$ cat src/rtl/vga_pkg.sv
`default_nettype none
// ============================================================================
// Module      : vga_pkg
// Description : Shared timing constants and types for the VGA timing stage.
// Revision    : 1.0 - initial release
// ============================================================================
package vga_pkg;

  localparam int unsigned CNT_W = 16;
  localparam int unsigned PX_W  = 11;

  typedef logic [CNT_W-1:0] count_t;
  typedef logic [PX_W-1:0]  px_t;

  // 800x600 @ 60 Hz mode
  localparam int unsigned VGA_H_SYNC   = 128;
  localparam int unsigned VGA_H_BP     = 88;
  localparam int unsigned VGA_H_ACTIVE = 800;
  localparam int unsigned VGA_H_FP     = 40;
  localparam int unsigned VGA_H_TOTAL  = VGA_H_SYNC + VGA_H_BP + VGA_H_ACTIVE + VGA_H_FP;

  localparam int unsigned VGA_V_SYNC   = 4;
  localparam int unsigned VGA_V_BP     = 23;
  localparam int unsigned VGA_V_ACTIVE = 600;
  localparam int unsigned VGA_V_FP     = 1;
  localparam int unsigned VGA_V_TOTAL  = VGA_V_SYNC + VGA_V_BP + VGA_V_ACTIVE + VGA_V_FP;

  localparam int unsigned H_ACT_START = VGA_H_SYNC + VGA_H_BP;
  localparam int unsigned H_ACT_END   = H_ACT_START + VGA_H_ACTIVE;
  localparam int unsigned V_ACT_START = VGA_V_SYNC + VGA_V_BP;
  localparam int unsigned V_ACT_END   = V_ACT_START + VGA_V_ACTIVE;

endpackage
`default_nettype wire

$ cat src/rtl/vga_timing_gen_if.sv
`default_nettype none
// ============================================================================
// Module      : vga_timing_gen_if
// Description : Timing bundle from the timing generator to the colour stage.
// Revision    : 1.0 - initial release
// ============================================================================
interface vga_timing_gen_if;
  import vga_pkg::*;

  logic   pix_en;
  count_t hcount;
  count_t vcount;
  logic   hsync;
  logic   vsync;
  logic   active;
  px_t    px_x;
  px_t    px_y;
  logic   frame_start;

  modport master (
    output pix_en, hcount, vcount, hsync, vsync, active, px_x, px_y, frame_start
  );

  modport slave (
    input  pix_en, hcount, vcount, hsync, vsync, active, px_x, px_y, frame_start
  );
endinterface
`default_nettype wire

$ cat src/rtl/vga_pix_strobe.sv
`default_nettype none
// ============================================================================
// Module      : vga_pix_strobe
// Description : Phase-accumulator pixel enable, rate = clk * PIX_NUM / PIX_DEN.
// Revision    : 1.0 - initial release
// ============================================================================
module vga_pix_strobe #(
  parameter int unsigned PIX_NUM = 2,
  parameter int unsigned PIX_DEN = 5
) (
  input  logic clk,
  input  logic rst,
  output logic strobe_next,
  output logic pix_en
);
  import vga_pkg::*;

  logic [7:0] acc;
  logic [8:0] sum;

  // One extra bit so acc + PIX_NUM cannot wrap before the modulus compare.
  always_comb begin
    sum         = {1'b0, acc} + 9'(PIX_NUM);
    strobe_next = (sum >= 9'(PIX_DEN));
  end

  always_ff @(posedge clk or posedge rst) begin
    if (rst) begin
      acc    <= '0;
      pix_en <= 1'b0;
    end else begin
      acc    <= strobe_next ? 8'(sum - 9'(PIX_DEN)) : sum[7:0];
      pix_en <= strobe_next;
    end
  end
endmodule
`default_nettype wire

$ cat src/rtl/vga_timing_gen.sv
`default_nettype none
// ============================================================================
// Module      : vga_timing_gen
// Description : Pixel strobe, H/V counters and registered sync/active decode.
// Revision    : 1.0 - initial release
// ============================================================================
module vga_timing_gen #(
  parameter int unsigned PIX_NUM  = 2,
  parameter int unsigned PIX_DEN  = 5,
  parameter int unsigned H_SYNC   = vga_pkg::VGA_H_SYNC,
  parameter int unsigned H_BP     = vga_pkg::VGA_H_BP,
  parameter int unsigned H_ACTIVE = vga_pkg::VGA_H_ACTIVE,
  parameter int unsigned H_FP     = vga_pkg::VGA_H_FP,
  parameter int unsigned V_SYNC   = vga_pkg::VGA_V_SYNC,
  parameter int unsigned V_BP     = vga_pkg::VGA_V_BP,
  parameter int unsigned V_ACTIVE = vga_pkg::VGA_V_ACTIVE,
  parameter int unsigned V_FP     = vga_pkg::VGA_V_FP,
  parameter bit          SYNC_POL = 1'b1
) (
  input  logic             clk,
  input  logic             rst,
  vga_timing_gen_if.master vga
);
  import vga_pkg::*;

  localparam count_t H_LAST   = count_t'(H_SYNC + H_BP + H_ACTIVE + H_FP - 1);
  localparam count_t V_LAST   = count_t'(V_SYNC + V_BP + V_ACTIVE + V_FP - 1);
  localparam count_t HS_END   = count_t'(H_SYNC);
  localparam count_t VS_END   = count_t'(V_SYNC);
  localparam count_t HA_START = count_t'(H_SYNC + H_BP);
  localparam count_t HA_END   = count_t'(H_SYNC + H_BP + H_ACTIVE);
  localparam count_t VA_START = count_t'(V_SYNC + V_BP);
  localparam count_t VA_END   = count_t'(V_SYNC + V_BP + V_ACTIVE);

  logic   strobe_next;
  logic   pix_en;
  count_t hcount, vcount;
  count_t h_next, v_next;
  logic   h_wrap;
  logic   hsync, vsync, active, frame_start;
  logic   hsync_n, vsync_n, active_n;
  px_t    px_x, px_y, px_x_n, px_y_n;

  vga_pix_strobe #(
    .PIX_NUM (PIX_NUM),
    .PIX_DEN (PIX_DEN)
  ) u_pix_strobe (
    .clk         (clk),
    .rst         (rst),
    .strobe_next (strobe_next),
    .pix_en      (pix_en)
  );

  // Decode works on the next counts so outputs move in the same clk as the counters.
  always_comb begin
    h_wrap = (hcount == H_LAST);
    h_next = h_wrap ? '0 : hcount + count_t'(1);
    v_next = vcount;
    if (h_wrap) begin
      v_next = (vcount == V_LAST) ? '0 : vcount + count_t'(1);
    end
    hsync_n  = (h_next < HS_END) ? SYNC_POL : ~SYNC_POL;
    vsync_n  = (v_next < VS_END) ? SYNC_POL : ~SYNC_POL;
    active_n = (h_next >= HA_START) && (h_next < HA_END) &&
               (v_next >= VA_START) && (v_next < VA_END);
    px_x_n   = active_n ? px_t'(h_next - HA_START) : '0;
    px_y_n   = active_n ? px_t'(v_next - VA_START) : '0;
  end

  always_ff @(posedge clk or posedge rst) begin
    if (rst) begin
      hcount      <= '0;
      vcount      <= '0;
      hsync       <= SYNC_POL;
      vsync       <= SYNC_POL;
      active      <= 1'b0;
      px_x        <= '0;
      px_y        <= '0;
      frame_start <= 1'b0;
    end else begin
      frame_start <= 1'b0;
      if (strobe_next) begin
        hcount      <= h_next;
        vcount      <= v_next;
        hsync       <= hsync_n;
        vsync       <= vsync_n;
        active      <= active_n;
        px_x        <= px_x_n;
        px_y        <= px_y_n;
        frame_start <= (h_next == '0) && (v_next == '0);
      end
    end
  end

  assign vga.pix_en      = pix_en;
  assign vga.hcount      = hcount;
  assign vga.vcount      = vcount;
  assign vga.hsync       = hsync;
  assign vga.vsync       = vsync;
  assign vga.active      = active;
  assign vga.px_x        = px_x;
  assign vga.px_y        = px_y;
  assign vga.frame_start = frame_start;
endmodule
`default_nettype wire

$ cat src/flat_wrapper.sv
// flat-port wrapper written by rule: the top's interface ports become plain ports
module vga_timing_gen_flat import vga_pkg::*;
#(
  parameter int unsigned PIX_NUM  = 2,
  parameter int unsigned PIX_DEN  = 5,
  parameter int unsigned H_SYNC   = vga_pkg::VGA_H_SYNC,
  parameter int unsigned H_BP     = vga_pkg::VGA_H_BP,
  parameter int unsigned H_ACTIVE = vga_pkg::VGA_H_ACTIVE,
  parameter int unsigned H_FP     = vga_pkg::VGA_H_FP,
  parameter int unsigned V_SYNC   = vga_pkg::VGA_V_SYNC,
  parameter int unsigned V_BP     = vga_pkg::VGA_V_BP,
  parameter int unsigned V_ACTIVE = vga_pkg::VGA_V_ACTIVE,
  parameter int unsigned V_FP     = vga_pkg::VGA_V_FP,
  parameter bit          SYNC_POL = 1'b1
)
  (clk, rst, vga_pix_en, vga_hcount, vga_vcount, vga_hsync, vga_vsync, vga_active, vga_px_x, vga_px_y, vga_frame_start);
  vga_timing_gen_if vga_i ();
  input  logic clk;
  input  logic rst;
  output wire logic [$bits(vga_i.pix_en)-1:0] vga_pix_en;
  output wire logic [$bits(vga_i.hcount)-1:0] vga_hcount;
  output wire logic [$bits(vga_i.vcount)-1:0] vga_vcount;
  output wire logic [$bits(vga_i.hsync)-1:0] vga_hsync;
  output wire logic [$bits(vga_i.vsync)-1:0] vga_vsync;
  output wire logic [$bits(vga_i.active)-1:0] vga_active;
  output wire logic [$bits(vga_i.px_x)-1:0] vga_px_x;
  output wire logic [$bits(vga_i.px_y)-1:0] vga_px_y;
  output wire logic [$bits(vga_i.frame_start)-1:0] vga_frame_start;
  assign vga_pix_en = vga_i.pix_en;
  assign vga_hcount = vga_i.hcount;
  assign vga_vcount = vga_i.vcount;
  assign vga_hsync = vga_i.hsync;
  assign vga_vsync = vga_i.vsync;
  assign vga_active = vga_i.active;
  assign vga_px_x = vga_i.px_x;
  assign vga_px_y = vga_i.px_y;
  assign vga_frame_start = vga_i.frame_start;
  vga_timing_gen #(.PIX_NUM(PIX_NUM), .PIX_DEN(PIX_DEN), .H_SYNC(H_SYNC), .H_BP(H_BP), .H_ACTIVE(H_ACTIVE), .H_FP(H_FP), .V_SYNC(V_SYNC), .V_BP(V_BP), .V_ACTIVE(V_ACTIVE), .V_FP(V_FP), .SYNC_POL(SYNC_POL)) u_core (.clk(clk), .rst(rst), .vga(vga_i));
endmodule
$ cat config.mk
export PLATFORM = ihp-sg13g2
export DESIGN_NAME = vga_timing_gen_flat
export DESIGN_NICKNAME = d
export VERILOG_FILES = /design/src/rtl/vga_pkg.sv /design/src/rtl/vga_timing_gen_if.sv /design/src/rtl/vga_pix_strobe.sv /design/src/rtl/vga_timing_gen.sv /design/src/flat_wrapper.sv
export SDC_FILE = /design/constraint.sdc
export NUM_CORES = 1
export LEC_CHECK = 0
export BUFFER_PORTS_ARGS = -buffer_cell sg13g2_buf_1
export CAP_MARGIN = 25
export CORE_MARGIN = 18
export CORE_UTILIZATION = 30
export DETAILED_ROUTE_END_ITERATION = 10
export SYNTH_ARGS = -nofsm -noshare
export SYNTH_HDL_FRONTEND = slang
export SYNTH_SLANG_ARGS = --single-unit
$ cat constraint.sdc
create_clock -name clk -period 4.3 [get_ports clk]
set_clock_uncertainty 0.05 [all_clocks]
set_input_delay 0.645 -clock clk [delete_from_list [all_inputs] [get_ports clk]]
set_output_delay 0.645 -clock clk [all_outputs]
set_load 0.02 [all_outputs]
# [Word level (Yosys, flattened, before mapping)]
# Index checks and enable logic that the tools add are counted.
[word_totals] rom_bits=0 inputBits=2 regBits=67 latchBits=0 mem_count=0 ramBits=0 elab_cells=40 out_inout_bits=59
[op_classes] order_cmp=7 div_mod_pow=0 add_sub_neg=6 muxes=9 shift=0 n_reduce_logical=6 n_bitwise=0 mul=0 n_eq_ne=2
[ops] cell="16-bit 2-to-1 mux" count=3
[ops] cell="16-bit by 1-bit adder with 16-bit output, second input constant" count=2
[ops] cell="16-bit zero test" count=2
[ops] cell="16-bit by 10-bit less-than comparator with 1-bit output, second input constant" count=2
[ops] cell="11-bit 2-to-1 mux" count=2
[ops] cell="16-bit by 10-bit equality test with 1-bit output, second input constant" count=1
[ops] cell="16-bit by 11-bit equality test with 1-bit output, second input constant" count=1
[ops] cell="16-bit by 5-bit greater-or-equal comparator with 1-bit output, second input constant" count=1
[ops] cell="16-bit by 8-bit greater-or-equal comparator with 1-bit output, second input constant" count=1
[ops] cell="16-bit by 3-bit less-than comparator with 1-bit output, second input constant" count=1
[ops] cell="16-bit by 8-bit less-than comparator with 1-bit output, second input constant" count=1
[ops] cell="11-bit by 5-bit subtractor with 11-bit output, second input constant" count=1
[ops] cell="11-bit by 8-bit subtractor with 11-bit output, second input constant" count=1
[ops] cell="8-bit by 2-bit adder with 9-bit output, second input constant" count=1
[ops] cell="9-bit by 3-bit greater-or-equal comparator with 1-bit output, second input constant" count=1
[ops] cell="8-bit 2-to-1 mux" count=1
[ops] cell="8-bit by 3-bit subtractor with 8-bit output, second input constant" count=1
[ops] cell="1-bit logical AND" count=4
[ops] cell="1-bit 2-to-1 mux" count=3

# [Logic depth before layout (Yosys ltp)]
# Gate-level depths: netlist of run 1.
[logic_depth] ltp_word=7 mapped_depth=11 mapped_depth_nobuf=9

# [Modules after synthesis]
# A second synthesis of run 1 with hierarchy kept.
[unflattened] hier_cells=406 area_unflattened_um2=6684.1
[modules_own_cells] module="vga_timing_gen" seq_area_each_um2=2743.4 instances=1 area_per_inst_um2=5956.5 cells_per_inst=370
[modules_own_cells] module="vga_pix_strobe" seq_area_each_um2=440.9 instances=1 area_per_inst_um2=727.6 cells_per_inst=36

# [Worst setup path before layout of run 1]
# Ideal clock, no wire load.
[synth_timing] path_kind="reg2reg" startpoint="register u_core.hcount[0] (netlist: u_core.vga.hcount[0])" endpoint="register u_core.vcount[14] (netlist: u_core.vga.vcount[14])" arrival_time_ns=1.699 n_path_buf=2 setup_ns=0.126 path_stages_with_launch=11 period_less_slack_ns=1.874 setup_slack_ns=2.426 cell_sequence="dfrbpq_1 > nand3_1 > or2_1 > buf_4 > or4_1 > buf_4 > nor3_2 > nand4_1 > nor2_2 > nand3_1 > xnor2_1"
[synth_via] elab_chain_len=2
[synth_lines] item="start, declared" line_no="vga_timing_gen.sv:37" rtl="count_t hcount, vcount;"
[synth_lines] item="start signal, assigned" line_no="vga_timing_gen.sv:83" rtl="hcount <= h_next;"
[synth_lines] item="16-bit by 11-bit equality test with 1-bit output" line_no="vga_timing_gen.sv:56" rtl="h_wrap = (hcount == H_LAST);"
[synth_lines] item="16-bit 2-to-1 mux" line_no="vga_timing_gen.sv:59" rtl="if (h_wrap) begin"
[synth_lines] item="end signal, assigned" line_no="vga_timing_gen.sv:84" rtl="vcount <= v_next;"
[synth_lines] item="end, declared" line_no="vga_timing_gen.sv:37"
# No other way between the ends.
# A chain may end at the register's enable or synchronous reset.

# [Worst setup path in the final report of run 1]
[layout_timing] startpoint="register u_core.hcount[0] (netlist: u_core.vga.hcount[0])" endpoint="register u_core.px_x[2] (netlist: u_core.vga.px_x[2])"
[layout_via] elab_chain_len=7
[layout_lines] item="16-bit by 1-bit adder with 16-bit output or 16-bit by 11-bit equality test with 1-bit output (tied branches)" line_no="vga_timing_gen.sv:57, vga_timing_gen.sv:56"
[layout_lines] item="16-bit 2-to-1 mux" line_no="vga_timing_gen.sv:57" rtl="h_next = h_wrap ? '0 : hcount + count_t'(1);"
[layout_lines] item="16-bit by 8-bit greater-or-equal comparator with 1-bit output or 16-bit by 10-bit less-than comparator with 1-bit output (tied branches)" line_no="vga_timing_gen.sv:64" rtl="active_n = (h_next >= HA_START) && (h_next < HA_END) &&"
[layout_lines] item="1-bit logical AND (2 in series)" line_no="vga_timing_gen.sv:64"
[layout_lines] item="1-bit logical AND" line_no="vga_timing_gen.sv:65" rtl="(v_next >= VA_START) && (v_next < VA_END);"
[layout_lines] item="11-bit 2-to-1 mux (*)" line_no="vga_timing_gen.sv:66" rtl="px_x_n = active_n ? px_t'(h_next - HA_START) : '0;"
[layout_lines] item="end signal, assigned" line_no="vga_timing_gen.sv:88" rtl="px_x <= px_x_n;"
[layout_lines] item="end, declared" line_no="vga_timing_gen.sv:42" rtl="px_t px_x, px_y, px_x_n, px_y_n;"
# Mark *: on every way between the ends. The rest lies on a longest branch, timed or not.

==> impl_metrics.toml, run 1 <==
[placed_design]
gp_congestion = 0.494
hpwl_um = 9850
port_buffers = 58

[logic_synthesis]
yosys-top-cells-area = "dfrbpq_1 51%, xnor2_1 7.2%, nand2_1 6.2%"
yosysWarnings = 1
synth_area_leader_cell = "dfrbpq_1"
synth_area_mm2 = 0.00629
yosysTopAreaCellShare_pct = 50.6
synth_cell_types = 31
postSynthAreaPerCell_um2 = 16.6
ys_ff_latch = 65
ys_seq_area_share_pct = 50.6
syn_inst = 378

[finish]
ff_latch_area_mm2 = 0.00318
antenna_cells = 0
syn2layout_area_growth_pct = 20.5
n_fill_cell = 1331
multi_input_area_mm2 = 0.00284
drive_gt1_share_pct = 4.80
nets = 468

[timing]
drv_fanout = 1
relSlewSlack_pct = 88.0
rsz0062_at_grt = "false"
clock.fmax_ghz = 0.377
tightest_slew_ns = 0.302
period_minus_slack_ns = 2.66
min_period_over_period_pct = 61.8
hold_violations = 0
report.final.setup_viol = 0
finalSetupTns_ns = 0
fin_hold_ws_ns = 0.229
slew_violations = 0

[floorplan]
pin_count = 61
die_w_um = 181
std_cell_rows = 38
die_h_um = 181
start_util_pct = 30.3
die_area_mm2 = 0.0327
num_tap_cells = 0
core_area_mm2 = 0.0208

[critical_path]
critical_path_arrival_ns = 2.77
cp.depth = 11
critPathMaxStageDelay_ns = 0.28
setup.worst_path.class = "reg -> reg"
worstPathMaxFanout = 8
cp-start-kind = "flop"
r2r_cells = 11
regToRegStartpoint = "u_core.vga.hcount[0]$_DFFE_PP0P_"
end_kind = "flop"
cpLargestDelayFamily = "simple AND/OR/NAND/NOR gates"
cp_num_buf_inv = 3
reg2reg_slack_ns = 1.64
slowest_stage = "nand3_1"
cp.required_ns = 4.41
cp_cell_sequence = "nand3_1 > or2_1 > nor4_2 > buf_1 > nand2_1 > mux2_1 > nor4_2 > nand3_1 > buf_1 > buf_1 > o21ai_1"
r2r_end = "u_core.vga.px_x[2]$_DFFE_PP0P_"
crit_start = "u_core.vga.hcount[0]$_DFFE_PP0P_"
cp_common_cell = "buf_1"
cp-endpoint = "u_core.vga.px_x[2]$_DFFE_PP0P_"

[drt]
drtPass1Iterations = 4
ant_nets = 0
vias_per_cell = 5.98
vias = 2865
wirelength_um = 12400
wl_per_cell_um = 25.9
dr.first_iter.drc_count = 148
drc = 0

[clock_network]
cts_resized = 0
ctsLongestPathBuffers = 2
htree_levels = 4
cts_num_sinks = 65
clk_latency_ns = 0.30
cts-root-buf = "buf_8"
path_clk_slew_ns = 0.03
cts_inserted_buffers = 17
cts_tree = "done"
hold_buffers = 0
post-cts-setup-buffer-count = 0

[global_routing]
grt_pass1_wl_um = 19500
antenna_found_initial = 0
grt_max_degree = 17
grt_overflow = 0
grt_pass1_vias = 2915
track_usage_pct = 5.29

[job]
cap_violations = 0

[pwr]
p_leak_nw = 862
vdd_ir_drop_max_mv = 2.74
power_density_mw_per_mm2 = 213

[worst_hold_path]
worst_hold_path_type = "reg -> reg"

[run_status]
violations = "max-fanout violations"
status = "finished with violations"
-- worst register-to-register path, stage delays in order, from the launching register on --
cell	delay, ns
dfrbpq_1	0.26
nand3_1	0.28
or2_1	0.26
nor4_2	0.28
buf_1	0.20
nand2_1	0.09
mux2_1	0.16
nor4_2	0.16
nand3_1	0.27
buf_1	0.22
buf_1	0.18
o21ai_1	0.11
-- placed cells by master (no fill, tap or decap), types with 3 or more instances in the layout --
cell type	count
buf_1	88
dfrbpq_1	65
nand2_1	54
o21ai_1	38
xnor2_1	31
nor2_1	29
inv_1	28
nand3_1	20
buf_16	16
xor2_1	14
nor3_1	12
a21oi_1	12
and2_1	9
nand2b_1	7
mux2_1	7
a21o_1	5
nor4_1	5
or2_1	5
nor2b_1	5
and4_1	4
nand4_1	4
nor3_2	3
a221oi_1	3
or3_1	3
-- cell usage after synthesis --
library cell	number
or4_1	2
buf_4	5
and4_1	4
nor3_1	12
nand3_1	20
or3_1	3
xnor2_1	31
nand2b_1	7
xor2_1	14
nor4_2	2
dfrbpq_1	65
mux2_1	7
o21ai_1	38
and2_1	9
tielo	1
a21oi_1	12
nor4_1	5
nor2_1	29
a221oi_1	3
buf_1	13
nor2_2	1
nand4_1	4
inv_1	13
nand2_1	54
or2_1	5
nor3_2	3
buf_2	2
a21o_1	5
a22oi_1	2
nor2b_1	5
and3_1	2
-- kinds of logic after synthesis --
family                 after synthesis  share of synthesized area [%]
AND/OR/NAND/NOR                    167                           23.5
multiplexers                         7                           2.02
flip-flops                          65                           50.6
AO/OA/AOI/OAI                       60                           9.26
other                                1                          0.115
XOR/XNOR                            45                           10.4
buffers and inverters               33                           4.07
-- layer usage --
metal,share of wire (%),wire [um],GRT usage [%],vias to the layer above
Metal5,0,0,0,-
Metal4,3.0,369,0,0
Metal3,44,5430,8.11,62
Metal2,53,6620,13.7,1287
Metal1,-,-,-,1516
-- per-stage QoR --
stage / area (um^2) / utilization, % / std cells / total power [W] / setup slack (ns)
finish: 7580 / 36.5 / 479 / 0.00162 / 1.64
CTS: 7580 / 36.5 / 479 / 0.00163 / 1.62
floorplan: 6300 / - / 379 / 0.000828 / 2.26
global route: 7580 / 36.5 / 479 / 0.00166 / 1.34
global placement: 6750 / 32.5 / 447 / 0.000830 / 1.80
detailed placement: 6750 / 32.5 / 447 / 0.000831 / 1.63
-- power by group --
group | switching (W) | total [W] | internal, W
Combinational | 0.00000870 | 0.0000103 | 0.00000153
Clock | 0.000225 | 0.000792 | 0.000566
Sequential | 0 | 0.000813 | 0.000813
-- worst min path at each step --
stage / startpoint / endpoint / slack, ns / cells past startpoint
5_1_grt: u_core.vga.px_x[1]$_DFFE_PP0P_ / u_core.vga.px_x[1]$_DFFE_PP0P_ / 0.25 / 2
6_report: u_core.vga.px_y[6]$_DFFE_PP0P_ / u_core.vga.px_y[6]$_DFFE_PP0P_ / 0.23 / 2
4_1_cts: u_core.vga.px_y[6]$_DFFE_PP0P_ / u_core.vga.px_y[6]$_DFFE_PP0P_ / 0.23 / 2
2_1_floorplan: u_core.u_pix_strobe.acc[7]$_DFF_PP0_ / u_core.u_pix_strobe.acc[7]$_DFF_PP0_ / 0.22 / 1
3_3_place_gp: u_core.u_pix_strobe.acc[7]$_DFF_PP0_ / u_core.u_pix_strobe.acc[7]$_DFF_PP0_ / 0.23 / 1
3_5_place_dp: u_core.vga.px_y[6]$_DFFE_PP0P_ / u_core.vga.px_y[6]$_DFFE_PP0P_ / 0.23 / 2
-- layout make-up --
type	instances	share of cell area [%]
timing repair buffer	88	8.42
sequential	65	42.0
clock inverter	15	1.08
clock buffer	17	9.88
inverter	13	0.933
multi-input combinational	279	37.5
tie	2	0.191
-- registers in the layout, summed over array words and instances, names as in the netlist --
register / flops
u_core.vga.px_y: 10
u_core.vga.frame_start: 1
u_core.vga.vcount: 16
u_core.vga.hcount: 16
u_core.vga.px_x: 10
u_core.u_pix_strobe.acc: 8
u_core.vga.vsync: 1
u_core.u_pix_strobe.pix_en: 1
u_core.vga.active: 1
u_core.vga.hsync: 1
(Power assumes the default switching activity.)
==> inputs of run 2 (changes only) <==
Clock period 4.3 ns to 2.62 ns, I/O delays scaled along.
==> run 2 against run 1 <==
  * The run still ends with max-fanout violations unresolved
  * Non-clock buffer count is 1 higher
  * Clock-buffer cell count stayed put
  * Die area stayed put
  * Clock power is 64% higher
  * Sequential power is 64% higher
==> impl_metrics.toml, run 2 (synthesized netlist as in run 1, its figures left out) <==
[floorplan]
core_area_mm2 = 0.0208
start_util_pct = 30.3
num_tap_cells = 0
die_h_um = 181
pin_count = 61
die_w_um = 181
die_area_mm2 = 0.0327
std_cell_rows = 38

[pwr]
p_leak_nw = 861
vdd_ir_drop_max_mv = 5.48
power_density_mw_per_mm2 = 349
power_w = 0.00266

[clock_network]
ctsLongestPathBuffers = 2
post-cts-setup-buffer-count = 0
path_clk_slew_ns = 0.03
cts-root-buf = "buf_8"
cts_num_sinks = 65
hold_buffers = 0
cts_tree = "done"
htree_levels = 4
cts_inserted_buffers = 17
cts_resized = 0
clk_latency_ns = 0.29

[global_routing]
grt_pass1_wl_um = 19400
track_usage_pct = 5.22
grt_pass1_vias = 2915
antenna_found_initial = 0
grt_max_degree = 17
grt_overflow = 0

[timing]
drv_fanout = 1
tightest_slew_ns = 0.310
min_period_over_period_pct = 85.8
hold_violations = 0
clock.fmax_ghz = 0.445
relSlewSlack_pct = 87.6
slew_violations = 0
report.final.setup_viol = 0
finalSetupTns_ns = 0
period_minus_slack_ns = 2.25
rsz0062_at_grt = "false"

[critical_path]
worstPathMaxFanout = 8
cp-start-kind = "flop"
critical_path_arrival_ns = 2.37
cp.required_ns = 2.74
setup.worst_path.class = "reg -> reg"
end_kind = "flop"

[job]
cap_violations = 0

[finish]
ff_latch_area_mm2 = 0.00318
drive_gt1_share_pct = 5.00
syn2layout_area_growth_pct = 20.8
n_fill_cell = 1335
reg_top3 = "u_core.vga.hcount (16), u_core.vga.vcount (16)"
mostFrequentLayoutCells = "88 x buf_1, 65 x dfrbpq_1, 54 x nand2_1, 38 x o21ai_1, 31 x xnor2_1"
final_core_util_pct = 36.6
nets = 469
multi_input_area_mm2 = 0.00284
antenna_cells = 0
final_common_cell = "buf_1"

[drt]
drc = 0
drtPass1Iterations = 4
vias_per_cell = 5.94
ant_nets = 0
wirelength_um = 12200
vias = 2851
wl_per_cell_um = 25.4
dr.first_iter.drc_count = 103

[run_status]
violations = "max-fanout violations"
status = "finished with violations"

[worst_hold_path]
worst_hold_path_type = "reg -> reg"

[placed_design]
port_buffers = 58
hpwl_um = 9540
gp_congestion = 0.492
==> run 2: final timing paths <==
path	startpoint	cells after the start	slack (ns)	to
min reg2reg	u_core.vga.px_y[7]$_DFFE_PP0P_	2	0.23	u_core.vga.px_y[7]$_DFFE_PP0P_
max in group asynchronous	rst	4	1.59	u_core.vga.px_x[5]$_DFFE_PP0P_
max	u_core.vga.hcount[0]$_DFFE_PP0P_	11	0.37	u_core.vga.px_x[1]$_DFFE_PP0P_
min in group asynchronous	rst	2	0.41	u_core.vga.hcount[10]$_DFFE_PP0P_
max reg2reg	u_core.vga.hcount[0]$_DFFE_PP0P_	11	0.37	u_core.vga.px_x[1]$_DFFE_PP0P_
min	u_core.vga.px_y[7]$_DFFE_PP0P_	2	0.23	u_core.vga.px_y[7]$_DFFE_PP0P_
==> run 2: area by class of cell <==
cell class                 instances  area share [%]
tie                                2           0.191
inverter                          13           0.931
multi-input combinational        279            37.4
clock buffer                      17            9.86
sequential                        65            41.9
timing repair buffer              89            8.60
clock inverter                    15            1.07
==> run 2: per-layer routing <==
metal	global-route usage, %	wire, um	up-vias
Metal5	0	0	-
Metal4	0	231	0
Metal3	8.00	5350	47
Metal2	13.6	6610	1277
Metal1	-	-	1527
==> run 2: where the power goes <==
group	total, W	switching (W)	internal (W)
registers	0.00133	0	0.00133
logic	0.0000175	0.0000147	0.00000273
clock network	0.00130	0.000373	0.000929
==> run 2: critical path, stage by stage, from the launching register on <==
cell      delay (ns)
dfrbpq_1        0.26
nand3_1         0.27
or2_1           0.26
nor4_2          0.32
buf_1           0.20
and2_1          0.12
mux2_1          0.13
o21ai_1         0.08
nand3_1         0.06
buf_4           0.10
buf_1           0.16
o21ai_1         0.10
==> run 2: stage by stage <==
stage / instances / cell area (um^2) / worst slack (ns) / hold WS (ns)
after global routing: 480 / 7600 / 0.187 / 0.253
after floorplan: 379 / 6300 / 0.746 / 0.215
after global placement: 446 / 6740 / 0.290 / 0.223
after detailed placement: 446 / 6740 / 0.179 / 0.226
final: 480 / 7600 / 0.372 / 0.228
after CTS: 478 / 7580 / 0.175 / 0.233
==> inputs of run 3 (changes only) <==
Settings changed: CORE_ASPECT_RATIO set to 1.5.
==> run 3 against run 2 <==
  * The run still ends with max-fanout violations unresolved
  * Utilization rose by 0.55 points
  * Clock-buffer cell count stayed put
  * Clock power about the same
  * Wire length up 1.5%
  * Die area is 0.66% higher
  * Cell area unchanged
  * Hold slack got worse by 0.0017 ns
  * Maximum frequency is 4.3% lower
  * Sequential share of layout area unchanged
  * First-iteration DRC count up 47%
==> impl_metrics.toml, run 3 (synthesized netlist as in run 1, its figures left out) <==
[floorplan]
core_area_mm2 = 0.0204
num_tap_cells = 0
die_h_um = 213
pin_count = 61
die_w_um = 154
die_area_mm2 = 0.0329
start_util_pct = 30.8
std_cell_rows = 46

[critical_path]
cp.required_ns = 2.73
r2r_cells = 10
critical_path_arrival_ns = 2.46
worstPathMaxFanout = 8
end_kind = "flop"
setup.worst_path.class = "reg -> reg"
cp-start-kind = "flop"

[pwr]
power_density_mw_per_mm2 = 349
p_leak_nw = 843
power_w = 0.00265
vdd_ir_drop_max_mv = 5.47

[finish]
ff_latch_area_mm2 = 0.00318
syn2layout_area_growth_pct = 20.8
final_common_cell = "buf_1"
reg_top3 = "u_core.vga.hcount (16), u_core.vga.vcount (16)"
antenna_cells = 0
n_fill_cell = 1310
drive_gt1_share_pct = 4.78
nets = 470
final_core_util_pct = 37.2
mostFrequentLayoutCells = "90 x buf_1, 65 x dfrbpq_1, 54 x nand2_1, 38 x o21ai_1, 31 x xnor2_1"
multi_input_area_mm2 = 0.00284

[timing]
hold_violations = 0
min_period_over_period_pct = 89.7
period_minus_slack_ns = 2.35
relSlewSlack_pct = 87.0
report.final.setup_viol = 0
finalSetupTns_ns = 0
clock.fmax_ghz = 0.426
fin_hold_ws_ns = 0.226
slew_violations = 0
tightest_slew_ns = 0.325
rsz0062_at_grt = "false"
drv_fanout = 1

[global_routing]
track_usage_pct = 5.42
grt_pass1_wl_um = 19600
grt_pass1_vias = 2911
antenna_found_initial = 0
grt_max_degree = 17
grt_overflow = 0

[placed_design]
gp_congestion = 0.497
hpwl_um = 9810
port_buffers = 58

[drt]
vias = 2928
wl_per_cell_um = 25.7
dr.first_iter.drc_count = 151
wirelength_um = 12400
drc = 0
drtPass1Iterations = 4
ant_nets = 0
vias_per_cell = 6.09

[clock_network]
path_clk_slew_ns = 0.03
cts_resized = 0
cts_inserted_buffers = 17
post-cts-setup-buffer-count = 0
cts_num_sinks = 65
cts-root-buf = "buf_8"
clk_latency_ns = 0.30
hold_buffers = 0
cts_tree = "done"
htree_levels = 4
ctsLongestPathBuffers = 2

[run_status]
status = "finished with violations"
violations = "max-fanout violations"

[job]
cap_violations = 0

[worst_hold_path]
timing.hold.worst_path_depth = 2
worst_hold_path_type = "reg -> reg"
run 3: cell count changes in the layout (fill, tap and decap cells not counted), sizes merged:
cell,change
buf,+1
run 3: area by class of cell:
| cell class | instances | area share (%) |
|---|---|---|
| clock buffers | 17 | 9.86 |
| clock inverters | 15 | 1.07 |
| inverters | 13 | 0.931 |
| multi-input cells | 279 | 37.4 |
| flip-flops and latches | 65 | 41.9 |
| tie cells | 2 | 0.191 |
| repair buffers | 90 | 8.60 |
run 3: per-layer routing:
layer | GRT usage, % | wire length, um | vias to the layer above
Metal1 | - | - | 1518
Metal3 | 7.29 | 4830 | 81
Metal2 | 15.3 | 6980 | 1329
Metal4 | 0.0697 | 562 | 0
Metal5 | 0 | 0 | -
run 3: final timing paths:
kind                                                   from                                to  slack (ns)
max                        u_core.vga.hcount[0]$_DFFE_PP0P_    u_core.vga.px_x[0]$_DFFE_PP0P_        0.27
min                          u_core.vga.px_y[2]$_DFFE_PP0P_    u_core.vga.px_y[2]$_DFFE_PP0P_        0.23
max reg2reg                u_core.vga.hcount[0]$_DFFE_PP0P_    u_core.vga.px_x[0]$_DFFE_PP0P_        0.27
min reg2reg                  u_core.vga.px_y[2]$_DFFE_PP0P_    u_core.vga.px_y[2]$_DFFE_PP0P_        0.23
max in group asynchronous                               rst  u_core.vga.vcount[0]$_DFFE_PP0P_        1.59
min in group asynchronous                               rst  u_core.vga.vcount[4]$_DFFE_PP0P_        0.43
run 3: stage by stage:
stage	instances	setup WS (ns)	cell area, um^2
3_5_place_dp	449	0.312	6770
3_3_place_gp	449	0.394	6770
4_1_cts	481	0.269	7600
2_1_floorplan	379	0.746	6300
6_report	481	0.270	7600
5_1_grt	481	0.00376	7600
run 3: power breakdown:
group / internal, W / switching [W]
clock: 0.000929 / 0.000371
sequential: 0.00133 / 0
combinational: 0.00000273 / 0.0000147
total: 0.00227 / 0.000385
run 3: worst max-delay path: stages, from the launching register on:
cell      delay (ns)
dfrbpq_1        0.27
nand3_1         0.26
or2_1           0.26
nor4_2          0.31
buf_1           0.21
o21ai_1         0.09
mux2_1          0.16
o21ai_1         0.06
nand3_1         0.23
buf_1           0.20
o21ai_1         0.12
